==> config.mk <==
export PLATFORM = ihp-sg13g2
export DESIGN_NAME = ps2_poly_voice
export DESIGN_NICKNAME = d
export VERILOG_FILES = /design/src/rtl/ps2_poly_voice.sv
export SDC_FILE = /design/constraint.sdc
export NUM_CORES = 1
export LEC_CHECK = 0
export ABC_AREA = 1
export BUFFER_PORTS_ARGS = -buffer_cell sg13g2_buf_2
export CAP_MARGIN = 20
export CORE_MARGIN = 18
export CORE_UTILIZATION = 56
export DETAILED_ROUTE_END_ITERATION = 16
export PLACE_DENSITY_LB_ADDON = 0.2
export SYNTH_ARGS = -nofsm -noshare
export SYNTH_HDL_FRONTEND = slang
export SYNTH_SLANG_ARGS = --single-unit
==> constraint.sdc <==
create_clock -name clk -period 4.7 [get_ports clk]
set_input_delay 1.41 -clock clk [delete_from_list [all_inputs] [get_ports clk]]
set_output_delay 1.41 -clock clk [all_outputs]
set_load 0.1 [all_outputs]
==> src/rtl/ps2_poly_voice.sv <==
// ps2_poly_voice: drains PS/2 scan codes, keeps a polyphonic note table and mixes phase increments.
// Optional macro OCTAVE_SHIFT_EN: '=' / '-' keys shift the octave of newly loaded voices (-2..+2).
module ps2_poly_voice #(
    parameter int NUM_VOICES = 3,
    parameter int STEAL_EN   = 0,
    parameter int FREQ_W     = 16
) (
    input  logic                         clk,
    input  logic                         clrn,
    input  logic                         ready,
    input  logic [7:0]                   data,
    output logic                         nextdata_n,
    output logic [NUM_VOICES-1:0]        voice_valid,
    output logic [8*NUM_VOICES-1:0]      voice_code,
    output logic [FREQ_W*NUM_VOICES-1:0] voice_freq,
    output logic [FREQ_W-1:0]            freq,
    output logic [3:0]                   active_cnt,
    output logic [7:0]                   last_code,
    output logic                         drop
);
    typedef enum logic [1:0] {IDLE, POP, GAP} state_t;
    state_t state, state_d;
    logic pop, prefix, mk, bk, hit, full, load;
    logic [7:0] byte_r;
    logic ext, brk;
    logic [2:0] ptr, free_idx, load_idx;
    logic [7:0] code_r [NUM_VOICES];
    logic [FREQ_W-1:0] inc_r [NUM_VOICES];
    logic [FREQ_W-1:0] base, inc;
    logic [NUM_VOICES-1:0] match;
    logic [FREQ_W+2:0] sum;
    logic [3:0] cnt;

    function automatic logic [FREQ_W-1:0] base_inc(input logic [7:0] c);
        case (c)
            8'h1C:   return FREQ_W'(714);
            8'h1B:   return FREQ_W'(802);
            8'h23:   return FREQ_W'(900);
            8'h2B:   return FREQ_W'(954);
            8'h34:   return FREQ_W'(1070);
            8'h33:   return FREQ_W'(1201);
            8'h3B:   return FREQ_W'(1349);
            8'h42:   return FREQ_W'(1429);
            default: return '0;
        endcase
    endfunction

    always_ff @(posedge clk or negedge clrn)
        if (!clrn) state <= IDLE;
        else state <= state_d;

    always_comb begin
        pop = state == IDLE && ready;
        state_d = state == IDLE ? (ready ? POP : IDLE) : state == POP ? GAP : IDLE;
    end

    always_comb begin
        base = base_inc(byte_r);
        prefix = byte_r == 8'hE0 || byte_r == 8'hF0;
        mk = state == POP && !prefix && !ext && !brk;
        bk = state == POP && !prefix && !ext && brk;
        free_idx = '0;
        sum = '0;
        cnt = '0;
        match = '0;
        // descending scan leaves the lowest free index in free_idx
        for (int i = NUM_VOICES - 1; i >= 0; i--) begin
            match[i] = voice_valid[i] && code_r[i] == byte_r;
            free_idx = voice_valid[i] ? free_idx : 3'(i);
            sum = sum + (voice_valid[i] ? {3'b0, inc_r[i]} : '0);
            cnt = cnt + {3'b0, voice_valid[i]};
        end
        full = &voice_valid;
        hit = |match;
        load = mk && base != '0 && !hit && (!full || STEAL_EN != 0);
        load_idx = full ? ptr : free_idx;
    end

`ifdef OCTAVE_SHIFT_EN
    logic [2:0] oct;
    assign inc = (base << (oct[2] ? 2'd0 : oct[1:0])) >> (oct[2] ? 2'(3'd0 - oct) : 2'd0);

    always_ff @(posedge clk or negedge clrn)
        if (!clrn) oct <= '0;
        else if (mk && byte_r == 8'h55 && oct != 3'd2) oct <= oct + 3'd1;
        else if (mk && byte_r == 8'h4E && oct != 3'b110) oct <= oct - 3'd1;
`else
    assign inc = base;
`endif

    always_ff @(posedge clk or negedge clrn)
        if (!clrn) begin
            nextdata_n <= 1'b1;
            byte_r <= '0;
            ext <= 1'b0;
            brk <= 1'b0;
            ptr <= '0;
            voice_valid <= '0;
            for (int i = 0; i < NUM_VOICES; i++) begin
                code_r[i] <= '0;
                inc_r[i] <= '0;
            end
            freq <= '0;
            active_cnt <= '0;
            last_code <= '0;
            drop <= 1'b0;
        end else begin
            nextdata_n <= !pop;
            drop <= mk && base != '0 && !hit && full && STEAL_EN == 0;
            active_cnt <= cnt;
            freq <= cnt == 4'd0 ? '0 : FREQ_W'(sum / {{(FREQ_W-1){1'b0}}, cnt});
            if (pop) byte_r <= data;
            if (state == POP) begin
                ext <= byte_r == 8'hE0 || (byte_r == 8'hF0 && ext);
                brk <= byte_r == 8'hF0 || (byte_r == 8'hE0 && brk);
            end
            if (load) last_code <= byte_r;
            if (load && full) ptr <= ptr == 3'(NUM_VOICES - 1) ? 3'd0 : ptr + 3'd1;
            for (int i = 0; i < NUM_VOICES; i++)
                if (bk && match[i]) begin
                    voice_valid[i] <= 1'b0;
                    code_r[i] <= '0;
                    inc_r[i] <= '0;
                end else if (load && load_idx == 3'(i)) begin
                    voice_valid[i] <= 1'b1;
                    code_r[i] <= byte_r;
                    inc_r[i] <= inc;
                end
        end

    always_comb
        for (int i = 0; i < NUM_VOICES; i++) begin
            voice_code[8*i +: 8] = code_r[i];
            voice_freq[FREQ_W*i +: FREQ_W] = inc_r[i];
        end
endmodule
==> flow_metrics.py, run 1 <==
metrics = {
    "timing": {
        "tightest_slew_ns": 0.422,
        "post-route-min-period_ns": 4.92,
        "setup_ws_ns": -0.223,
        "drv_fanout": 1,
        "finalHoldViolCount": 0,
        "clock.fmax_mhz": 203,
        "final.setup.tns_ns": -0.314,
        "final-setup-viol-count": 2,
        "slew-limit-headroom": 0.832,
        "fin_skew_ns": 0.00554,
        "grt_setup_unrepaired": "true",
        "drv_slew": 0,
        "fin_crit_sh": 1.05,
    },
    "synthesis": {
        "netlist_area_um2": 10200,
        "syn_inst": 724,
        "yosys_warnings": 1,
        "synth-seq-area-share": 0.456,
        "yosys.cell_types.count": 32,
        "syn_avg_cell_area_um2": 14.1,
        "synthFlopType": "dfrbpq_1",
        "ys_ff_latch": 95,
    },
    "pwr": {
        "powerDensity_nw_per_um2": 202,
        "vdd_ir_drop_max_mv": 3.13,
        "internal_power_mw": 1.69,
        "seqPwrFrac": 0.511,
        "p_leak_nw": 398,
        "clkPwrFrac": 0.182,
        "switching_share": 0.324,
        "design_power_total_mw": 2.50,
        "pwr-share-comb": 0.307,
        "netSwitchingPower_mw": 0.809,
    },
    "worst_setup_path": {
        "slowest_stage": "dfrbpq_2",
        "crit_start": "voice_valid[1]",
        "worstSetupPathType": "flop to flop",
        "worstSetupStartpointType": "flop",
        "r2r_slack_ns": -0.22,
        "timing.rr.start": "voice_valid[1]",
        "slowest_delay_ns": 0.22,
        "critical_path_required_ns": 4.90,
        "endpoint": "freq[8]",
        "arrival_ns": 5.13,
        "critPathCaptureType": "flop",
        "path_max_fanout": 8,
        "r2r_cells": 63,
        "reg2reg_to": "freq[8]",
        "crit_top_cell": "buf_1",
    },
    "clocking": {
        "cts_inserted_buffers": 17,
        "cts_root_buf": "buf_4",
        "clk_latency_ns": 0.33,
        "cts_max_level": 4,
        "clk_transition_reported_paths_ns": 0.04,
        "clock_sinks": 95,
        "cts.path.max_buffers": 2,
        "cts_tree": "built",
        "cts_hold_buf": 0,
    },
    "global_route": {
        "grt_pass1_wl_mm": 34.5,
        "grt_max_degree": 17,
        "antenna_found_initial": 0,
        "grt_usage": 0.103,
        "grt.overflow.total": 0,
        "grt_pass1_vias": 5244,
    },
    "routing": {
        "drtIter0Drc": 410,
        "antenna_left": 0,
        "wirelength_mm": 23.4,
        "viasPerCell": 5.94,
        "wire_per_inst_um": 24.2,
        "drt_first_pass_iters": 4,
        "vias": 5747,
        "remaining_drc_errors": 0,
    },
    "placed_design": {
        "dp_hpwl_mm": 17.0,
        "gpl.final_weighted_congestion": 0.505,
        "io_buffers": 93,
    },
    "layout": {
        "nNetsFinal": 979,
        "final_common_cell": "buf_1",
        "antenna_cells": 0,
        "drive_above_1_share": 0.210,
        "syn2layout_area_growth_pct": 21.5,
        "layout_common_cells": "buf_1 (156), nand2_1 (116), buf_2 (97)",
    },
    "floorplan": {
        "core_area_um2": 17800,
        "die_area_um2": 29200,
        "boundaryPins": 116,
        "dieHeight_um": 171,
        "row_count": 35,
        "start_util": 0.574,
        "tap-cell-count": 0,
        "fp.dieW_um": 171,
    },
    "run": {
        "drv_cap": 0,
    },
    "status": {
        "status": "finished, violations left",
        "violations": "max-fanout violations, negative setup slack",
    },
    "hold_path": {
        "hold_class": "flop to flop",
    },
}
[per-stage QoR]
stage	std cells	utilization	setup WS (ns)	hold slack (ns)	instance area (um2)
final	967	0.698	-0.223	0.289	12400
after global routing	967	0.698	-0.579	0.304	12400
after CTS	898	0.665	0.0163	0.292	11800
after detailed placement	832	0.622	-0.117	0.281	11100
after floorplan	745	-	0.137	0.256	10400
after global placement	832	0.622	0.201	0.266	11100
[worst min path at each step]
| stage | cells past startpoint | endpoint | slack (ns) | from |
|---|---|---|---|---|
| global placement | 1 | last_code[7] | 0.27 | last_code[7] |
| CTS | 1 | last_code[7] | 0.29 | last_code[7] |
| floorplan | 1 | state[1] | 0.26 | state[1] |
| finish | 1 | last_code[7] | 0.29 | last_code[7] |
| global route | 1 | last_code[7] | 0.30 | last_code[7] |
| detailed placement | 1 | last_code[7] | 0.28 | last_code[7] |
[worst max-delay path, delay by kind of cell, from the launching register on]
kind | cells | cell delay [ns]
buf+inv | 34 | 2.49
compound gates | 1 | 0.06
flops | 1 | 0.22
xor+xnor | 3 | 0.48
simple gates | 25 | 1.51
[cells in the mapped netlist (3+ instances only)]
master | count | area [um2]
a21oi_1 | 34 | 308
a221oi_1 | 4 | 58.1
buf_1 | 45 | 327
buf_4 | 4 | 58.1
dfrbpq_1 | 95 | 4650
inv_1 | 68 | 370
inv_2 | 3 | 21.8
nand2_1 | 126 | 914
nand2_2 | 55 | 599
nand2b_1 | 16 | 145
nand2b_2 | 5 | 72.6
nand3_1 | 35 | 318
nand3b_1 | 3 | 38.1
nand4_1 | 4 | 43.5
nor2_1 | 66 | 479
nor2b_1 | 10 | 90.7
nor3_1 | 12 | 109
nor4_1 | 11 | 120
o21ai_1 | 71 | 644
xnor2_1 | 25 | 363
xor2_1 | 18 | 261
[what timing repair did]
| item | 4_1_cts | 5_1_grt |
|---|---|---|
| cloned | 0 | 0 |
| pin swaps | 4 | 28 |
| endpoints found under the setup margin | 1 | 4 |
| setup buffers | 48 | 80 |
| gates resized for setup | 5 | 20 |
[metal layers]
layer	part of all wire	routed length, um	up-vias	global-route usage
Metal4	0.068	1600	2	0.00531
Metal1	-	-	2834	-
Metal3	0.38	8900	270	0.142
Metal2	0.55	12900	2641	0.280
Metal5	0.00013	3	-	0
[final cells by class]
class                      instances  area [um2]
clock buffer                      17         392
clock inverter                     1        5.44
fill                             905        5380
inverter                          71         392
multi-input combinational        504        4720
sequential                        95        4670
tie                               22         160
timing repair buffer             257        2070
[kinds of logic (layout without fill, tap and decap cells)]
family | after synthesis | count (layout) | synth area share
AO/OA/AOI/OAI | 112 | 112 | 0.103
XOR/XNOR | 43 | 43 | 0.0612
buffers and inverters | 124 | 346 | 0.0860
flip-flops | 95 | 95 | 0.456
other | 1 | 22 | 0.000711
AND/OR/NAND/NOR | 349 | 349 | 0.294
[power groups by stage]
| stage | registers, mW | clock network [mW] | logic [mW] |
|---|---|---|---|
| 3_3_place_gp | 1.28 | 0 | 0.632 |
| 3_5_place_dp | 1.29 | 0 | 0.645 |
| 5_1_grt | 1.28 | 0.493 | 0.825 |
| 2_1_floorplan | 1.49 | 0 | 0.310 |
| 6_report | 1.28 | 0.455 | 0.768 |
| 4_1_cts | 1.27 | 0.460 | 0.646 |
[state kept, by name, indices dropped and copies added (netlist names)]
name         flops
state            2
drop             1
last_code        8
freq            11
nextdata_n       1
ext              1
voice_freq      33
brk              1
voice_code      24
active_cnt       2
voice_valid      3
byte_r           8
Note: power is estimated with default switching activity, not from simulation.
==> inputs of run 2 (changes only) <==
CORE_UTILIZATION = 50   (was 56)
==> flow_metrics.py, run 2 (synthesis results as in run 1) <==
metrics = {
    "timing": {
        "final.setup.tns_ns": -0.437,
        "fin_skew_ns": 0.0101,
        "final-setup-viol-count": 3,
        "slew-limit-headroom": 0.837,
        "finalHoldViolCount": 0,
        "fin_crit_sh": 1.06,
        "drv_fanout": 1,
        "grt_setup_unrepaired": "true",
        "clock.fmax_mhz": 201,
        "post-route-min-period_ns": 4.98,
        "setup_ws_ns": -0.281,
        "tightest_slew_ns": 0.408,
        "drv_slew": 0,
    },
    "worst_setup_path": {
        "r2r_cells": 68,
        "worstSetupPathType": "flop to flop",
        "timing.rr.start": "voice_valid[2]",
        "crit_family": "simple AND/OR/NAND/NOR gates",
        "path_max_fanout": 6,
        "r2r_slack_ns": -0.28,
        "crit_top_cell": "nand2_2",
        "critPathCaptureType": "flop",
        "crit_buf_inv": 26,
        "reg2reg_to": "freq[6]",
        "critical_path_required_ns": 4.87,
        "arrival_ns": 5.15,
        "slowest_delay_ns": 0.23,
        "worstSetupStartpointType": "flop",
        "slowest_stage": "dfrbpq_2",
    },
    "layout": {
        "layout_common_cells": "buf_1 (135), nand2_1 (113), buf_2 (96)",
        "drive_above_1_share": 0.216,
        "fin_util": 0.631,
        "final_common_cell": "buf_1",
        "nFillCells": 1043,
        "final_cells": 943,
        "largest_register_ffs": 33,
        "antenna_cells": 0,
        "final_area_um2": 12600,
        "nNetsFinal": 955,
        "syn2layout_area_growth_pct": 23.3,
    },
    "run": {
        "drv_cap": 0,
    },
    "clocking": {
        "cts_inserted_buffers": 17,
        "cts_max_level": 4,
        "cts_root_buf": "buf_8",
        "cts.path.max_buffers": 2,
        "clk_transition_reported_paths_ns": 0.03,
        "cts_tree": "built",
        "clk_latency_ns": 0.30,
        "clock_sinks": 95,
    },
    "pwr": {
        "vdd_ir_drop_max_mv": 27.9,
        "powerDensity_nw_per_um2": 221,
        "p_leak_nw": 533,
    },
    "floorplan": {
        "dieHeight_um": 179,
        "row_count": 37,
        "start_util": 0.512,
        "die_area_um2": 32000,
        "boundaryPins": 116,
        "core_area_um2": 19900,
        "tap-cell-count": 0,
        "fp.dieW_um": 179,
    },
    "status": {
        "status": "finished, violations left",
        "violations": "max-fanout violations, negative setup slack",
    },
    "routing": {
        "wire_per_inst_um": 25.9,
        "wl_metal3_mm": 8.87,
        "antenna_left": 0,
        "viasPerCell": 5.95,
        "vias": 5607,
        "drt_first_pass_iters": 5,
        "remaining_drc_errors": 0,
        "wl_metal2_mm": 13.7,
        "drtIter0Drc": 319,
        "dr_wl_metal4_mm": 1.88,
        "wirelength_mm": 24.5,
    },
    "placed_design": {
        "io_buffers": 93,
        "post-place-cells": 834,
        "dpl_cell_area_um2": 11100,
        "dp_hpwl_mm": 17.7,
        "pre_cts_ws_ns": -0.105,
        "gpl.final_weighted_congestion": 0.505,
    },
    "global_route": {
        "grt_pass1_vias": 5298,
        "grt_max_degree": 17,
        "grt_usage": 0.0995,
        "grt_pass1_wl_mm": 36.2,
        "antenna_found_initial": 0,
        "grt.overflow.total": 0,
    },
    "hold_path": {
        "min_to": "last_code[7]",
        "hold_class": "flop to flop",
        "hold_depth": 1,
        "holdCritStartpoint": "last_code[7]",
    },
}
run 2: cell types whose count changed in the layout (fill, tap and decap cells not counted), moves of 2 or more:
cell,delta
buf_1,-21
buf_16,+16
buf_8,-15
buf_4,-3
nand2_1,-3
nand2_2,+3
dfrbpq_1,+2
dfrbpq_2,-2
run 2: worst max-delay path by stage:
stage	start	end	slack [ns]	cells past startpoint
final	voice_valid[2]	freq[6]	-0.28	68
after global routing	voice_valid[2]	freq[6]	-0.67	68
after CTS	voice_valid[2]	freq[0]	0.01	71
after detailed placement	voice_valid[2]	freq[0]	-0.11	72
after global placement	voice_valid[2]	freq[0]	0.26	71
after floorplan	voice_valid[1]	freq[0]	0.14	72
run 2: layer usage:
metal	share of wire	track usage	vias up
Metal1	-	-	2778
Metal2	0.56	0.278	2568
Metal3	0.36	0.130	259
Metal4	0.077	0.00792	2
Metal5	0.000041	0	-
run 2: what timing repair did:
action | CTS | global route
setup endpoints to repair | 1 | 4
gates resized for setup | 4 | 25
hold buffers | 0 | 0
pin swaps | 3 | 21
setup buffers | 48 | 56
run 2: area by class of cell:
class | count | area (um2) | share of cell area
Multi-Input combinational cell | 504 | 4740 | 0.376
Sequential cell | 95 | 4660 | 0.370
Inverter | 71 | 394 | 0.0313
Clock inverter | 1 | 5.44 | 0.000432
Timing Repair Buffer | 233 | 1880 | 0.149
Tie cell | 22 | 160 | 0.0127
Clock buffer | 17 | 749 | 0.0595
run 2: power breakdown:
part           internal, mW  switching, mW  total (mW)
clock                 0.510          0.244       0.754
sequential             1.23         0.0491        1.28
combinational         0.195          0.560       0.755
run 2: stage by stage:
step / total power, mW / hold slack (ns)
6_report: 2.79 / 0.282
5_1_grt: 2.88 / 0.304
4_1_cts: 2.70 / 0.286
3_5_place_dp: 1.94 / 0.276
3_3_place_gp: 1.92 / 0.266
2_1_floorplan: 1.80 / 0.256
==> inputs of run 3 (changes only) <==
REMOVE_ABC_BUFFERS = 1   (was unset)
==> flow_metrics.py, run 3 (synthesis results as in run 1) <==
metrics = {
    "status": {
        "status": "finished, violations left",
        "violations": "max-fanout violations",
    },
    "layout": {
        "nNetsFinal": 937,
        "largest_register_ffs": 33,
        "final_common_cell": "buf_1",
        "syn2layout_area_growth_pct": 22.2,
        "nFillCells": 1056,
        "final_area_um2": 12500,
        "antenna_cells": 0,
        "drive_above_1_share": 0.216,
        "layout_common_cells": "buf_1 (117), nand2_1 (114), buf_2 (95)",
        "fin_util": 0.625,
    },
    "worst_setup_path": {
        "path_max_fanout": 6,
        "crit_buf_inv": 28,
        "worstSetupStartpointType": "flop",
        "slowest_stage": "dfrbpq_2",
        "crit_family": "simple AND/OR/NAND/NOR gates",
        "arrival_ns": 4.76,
        "crit_top_cell": "buf_1",
        "worstSetupPathType": "flop to flop",
        "critical_path_required_ns": 4.87,
        "critPathCaptureType": "flop",
        "slowest_delay_ns": 0.24,
    },
    "global_route": {
        "grt.overflow.total": 0,
        "grt_pass1_wl_mm": 33.1,
        "grt_usage": 0.0908,
        "grt_max_degree": 17,
        "antenna_found_initial": 0,
        "grt_pass1_vias": 4978,
    },
    "clocking": {
        "clock_sinks": 95,
        "clk_transition_reported_paths_ns": 0.03,
        "clk_latency_ns": 0.30,
        "cts_hold_buf": 0,
        "cts_max_level": 4,
        "cts_root_buf": "buf_8",
        "cts_inserted_buffers": 17,
        "cts_tree": "built",
        "cts.path.max_buffers": 2,
    },
    "placed_design": {
        "dp_hpwl_mm": 17.2,
        "gpl.final_weighted_congestion": 0.518,
        "io_buffers": 93,
        "dpl_cell_area_um2": 11100,
    },
    "floorplan": {
        "row_count": 37,
        "dieHeight_um": 179,
        "tap-cell-count": 0,
        "die_area_um2": 32000,
        "boundaryPins": 116,
        "start_util": 0.512,
        "fp.dieW_um": 179,
        "core_area_um2": 19900,
    },
    "run": {
        "drv_cap": 0,
    },
    "routing": {
        "drtIter0Drc": 281,
        "drt_first_pass_iters": 4,
        "vias": 5345,
        "antenna_left": 0,
        "remaining_drc_errors": 0,
        "wirelength_mm": 22.7,
        "wire_per_inst_um": 24.5,
        "viasPerCell": 5.78,
    },
    "timing": {
        "grt_setup_unrepaired": "true",
        "finalHoldViolCount": 0,
        "clock.fmax_mhz": 218,
        "slew-limit-headroom": 0.844,
        "drv_slew": 0,
        "fin_crit_sh": 0.977,
        "post-route-min-period_ns": 4.59,
        "drv_fanout": 1,
        "final.setup.tns_ns": 0,
        "hold_slack_ns": 0.272,
        "fin_skew_ns": 0.00972,
        "tightest_slew_ns": 0.391,
        "final-setup-viol-count": 0,
    },
    "pwr": {
        "clkPwrFrac": 0.272,
        "netSwitchingPower_mw": 0.833,
        "switching_share": 0.301,
        "vdd_ir_drop_max_mv": 9.01,
        "p_leak_nw": 541,
        "pwr-share-comb": 0.267,
        "powerDensity_nw_per_um2": 222,
        "internal_power_mw": 1.93,
        "seqPwrFrac": 0.461,
    },
    "hold_path": {
        "hold_class": "flop to flop",
    },
}
run 3: path summary, 6_finish.rpt:
| check | depth (start not counted) | start | slack (ns) | to |
|---|---|---|---|---|
| min in group asynchronous | 1 | clrn | 1.36 | nextdata_n |
| max | 64 | voice_valid[1] | 0.11 | freq[7] |
| min reg2reg | 1 | last_code[7] | 0.27 | last_code[7] |
| max in group asynchronous | 5 | clrn | 2.34 | freq[7] |
| max reg2reg | 64 | voice_valid[1] | 0.11 | freq[7] |
| min | 1 | last_code[7] | 0.27 | last_code[7] |
run 3: final cells by class:
| type | count | area (um2) | area share |
|---|---|---|---|
| clock inverter | 1 | 5.44 | 0.000437 |
| tie | 22 | 160 | 0.0128 |
| timing repair buffer | 215 | 1770 | 0.142 |
| sequential | 95 | 4660 | 0.374 |
| inverter | 71 | 392 | 0.0314 |
| clock buffer | 17 | 749 | 0.0601 |
| multi-input combinational | 504 | 4730 | 0.379 |
run 3: worst reg2reg max path: cells and delay by family, from the launching register on:
| family | cells | stage delay, ns |
|---|---|---|
| DFF | 1 | 0.24 |
| buffers and inverters | 28 | 1.88 |
| AOI/OAI and AO/OA | 3 | 0.27 |
| and+or+nand+nor | 32 | 1.93 |
| xor gates and xnor gates | 1 | 0.12 |
run 3: through the flow:
step	std cells	setup slack (ns)	total power, mW
after floorplan	692	-0.126	1.77
after global placement	833	0.270	1.92
after detailed placement	833	-0.0387	1.94
after CTS	852	0.00708	2.69
after global routing	925	-0.357	2.87
final	925	0.108	2.77
run 3: metal layers:
layer   global-route usage  share of wire  wire length, um  up-vias
Metal5                   0        0.00062               14        -
Metal4             0.00184          0.042              953        2
Metal3               0.129           0.39             8830      167
Metal2               0.246           0.57            12900     2421
Metal1                   -              -                -     2755
run 3: repair_timing:
item                       4_1_cts  5_1_grt
gates resized for setup          2       24
cloned                           0        0
setup buffers                    1       73
setup endpoints to repair        1        2
pin swaps                        2       23
run 3: power by group through the flow:
stage | sequential, mW | combinational (mW) | clock (mW)
finish | 1.28 | 0.738 | 0.751
global route | 1.28 | 0.792 | 0.794
CTS | 1.28 | 0.653 | 0.763
detailed placement | 1.29 | 0.651 | 0
global placement | 1.28 | 0.635 | 0
floorplan | 1.50 | 0.268 | 0
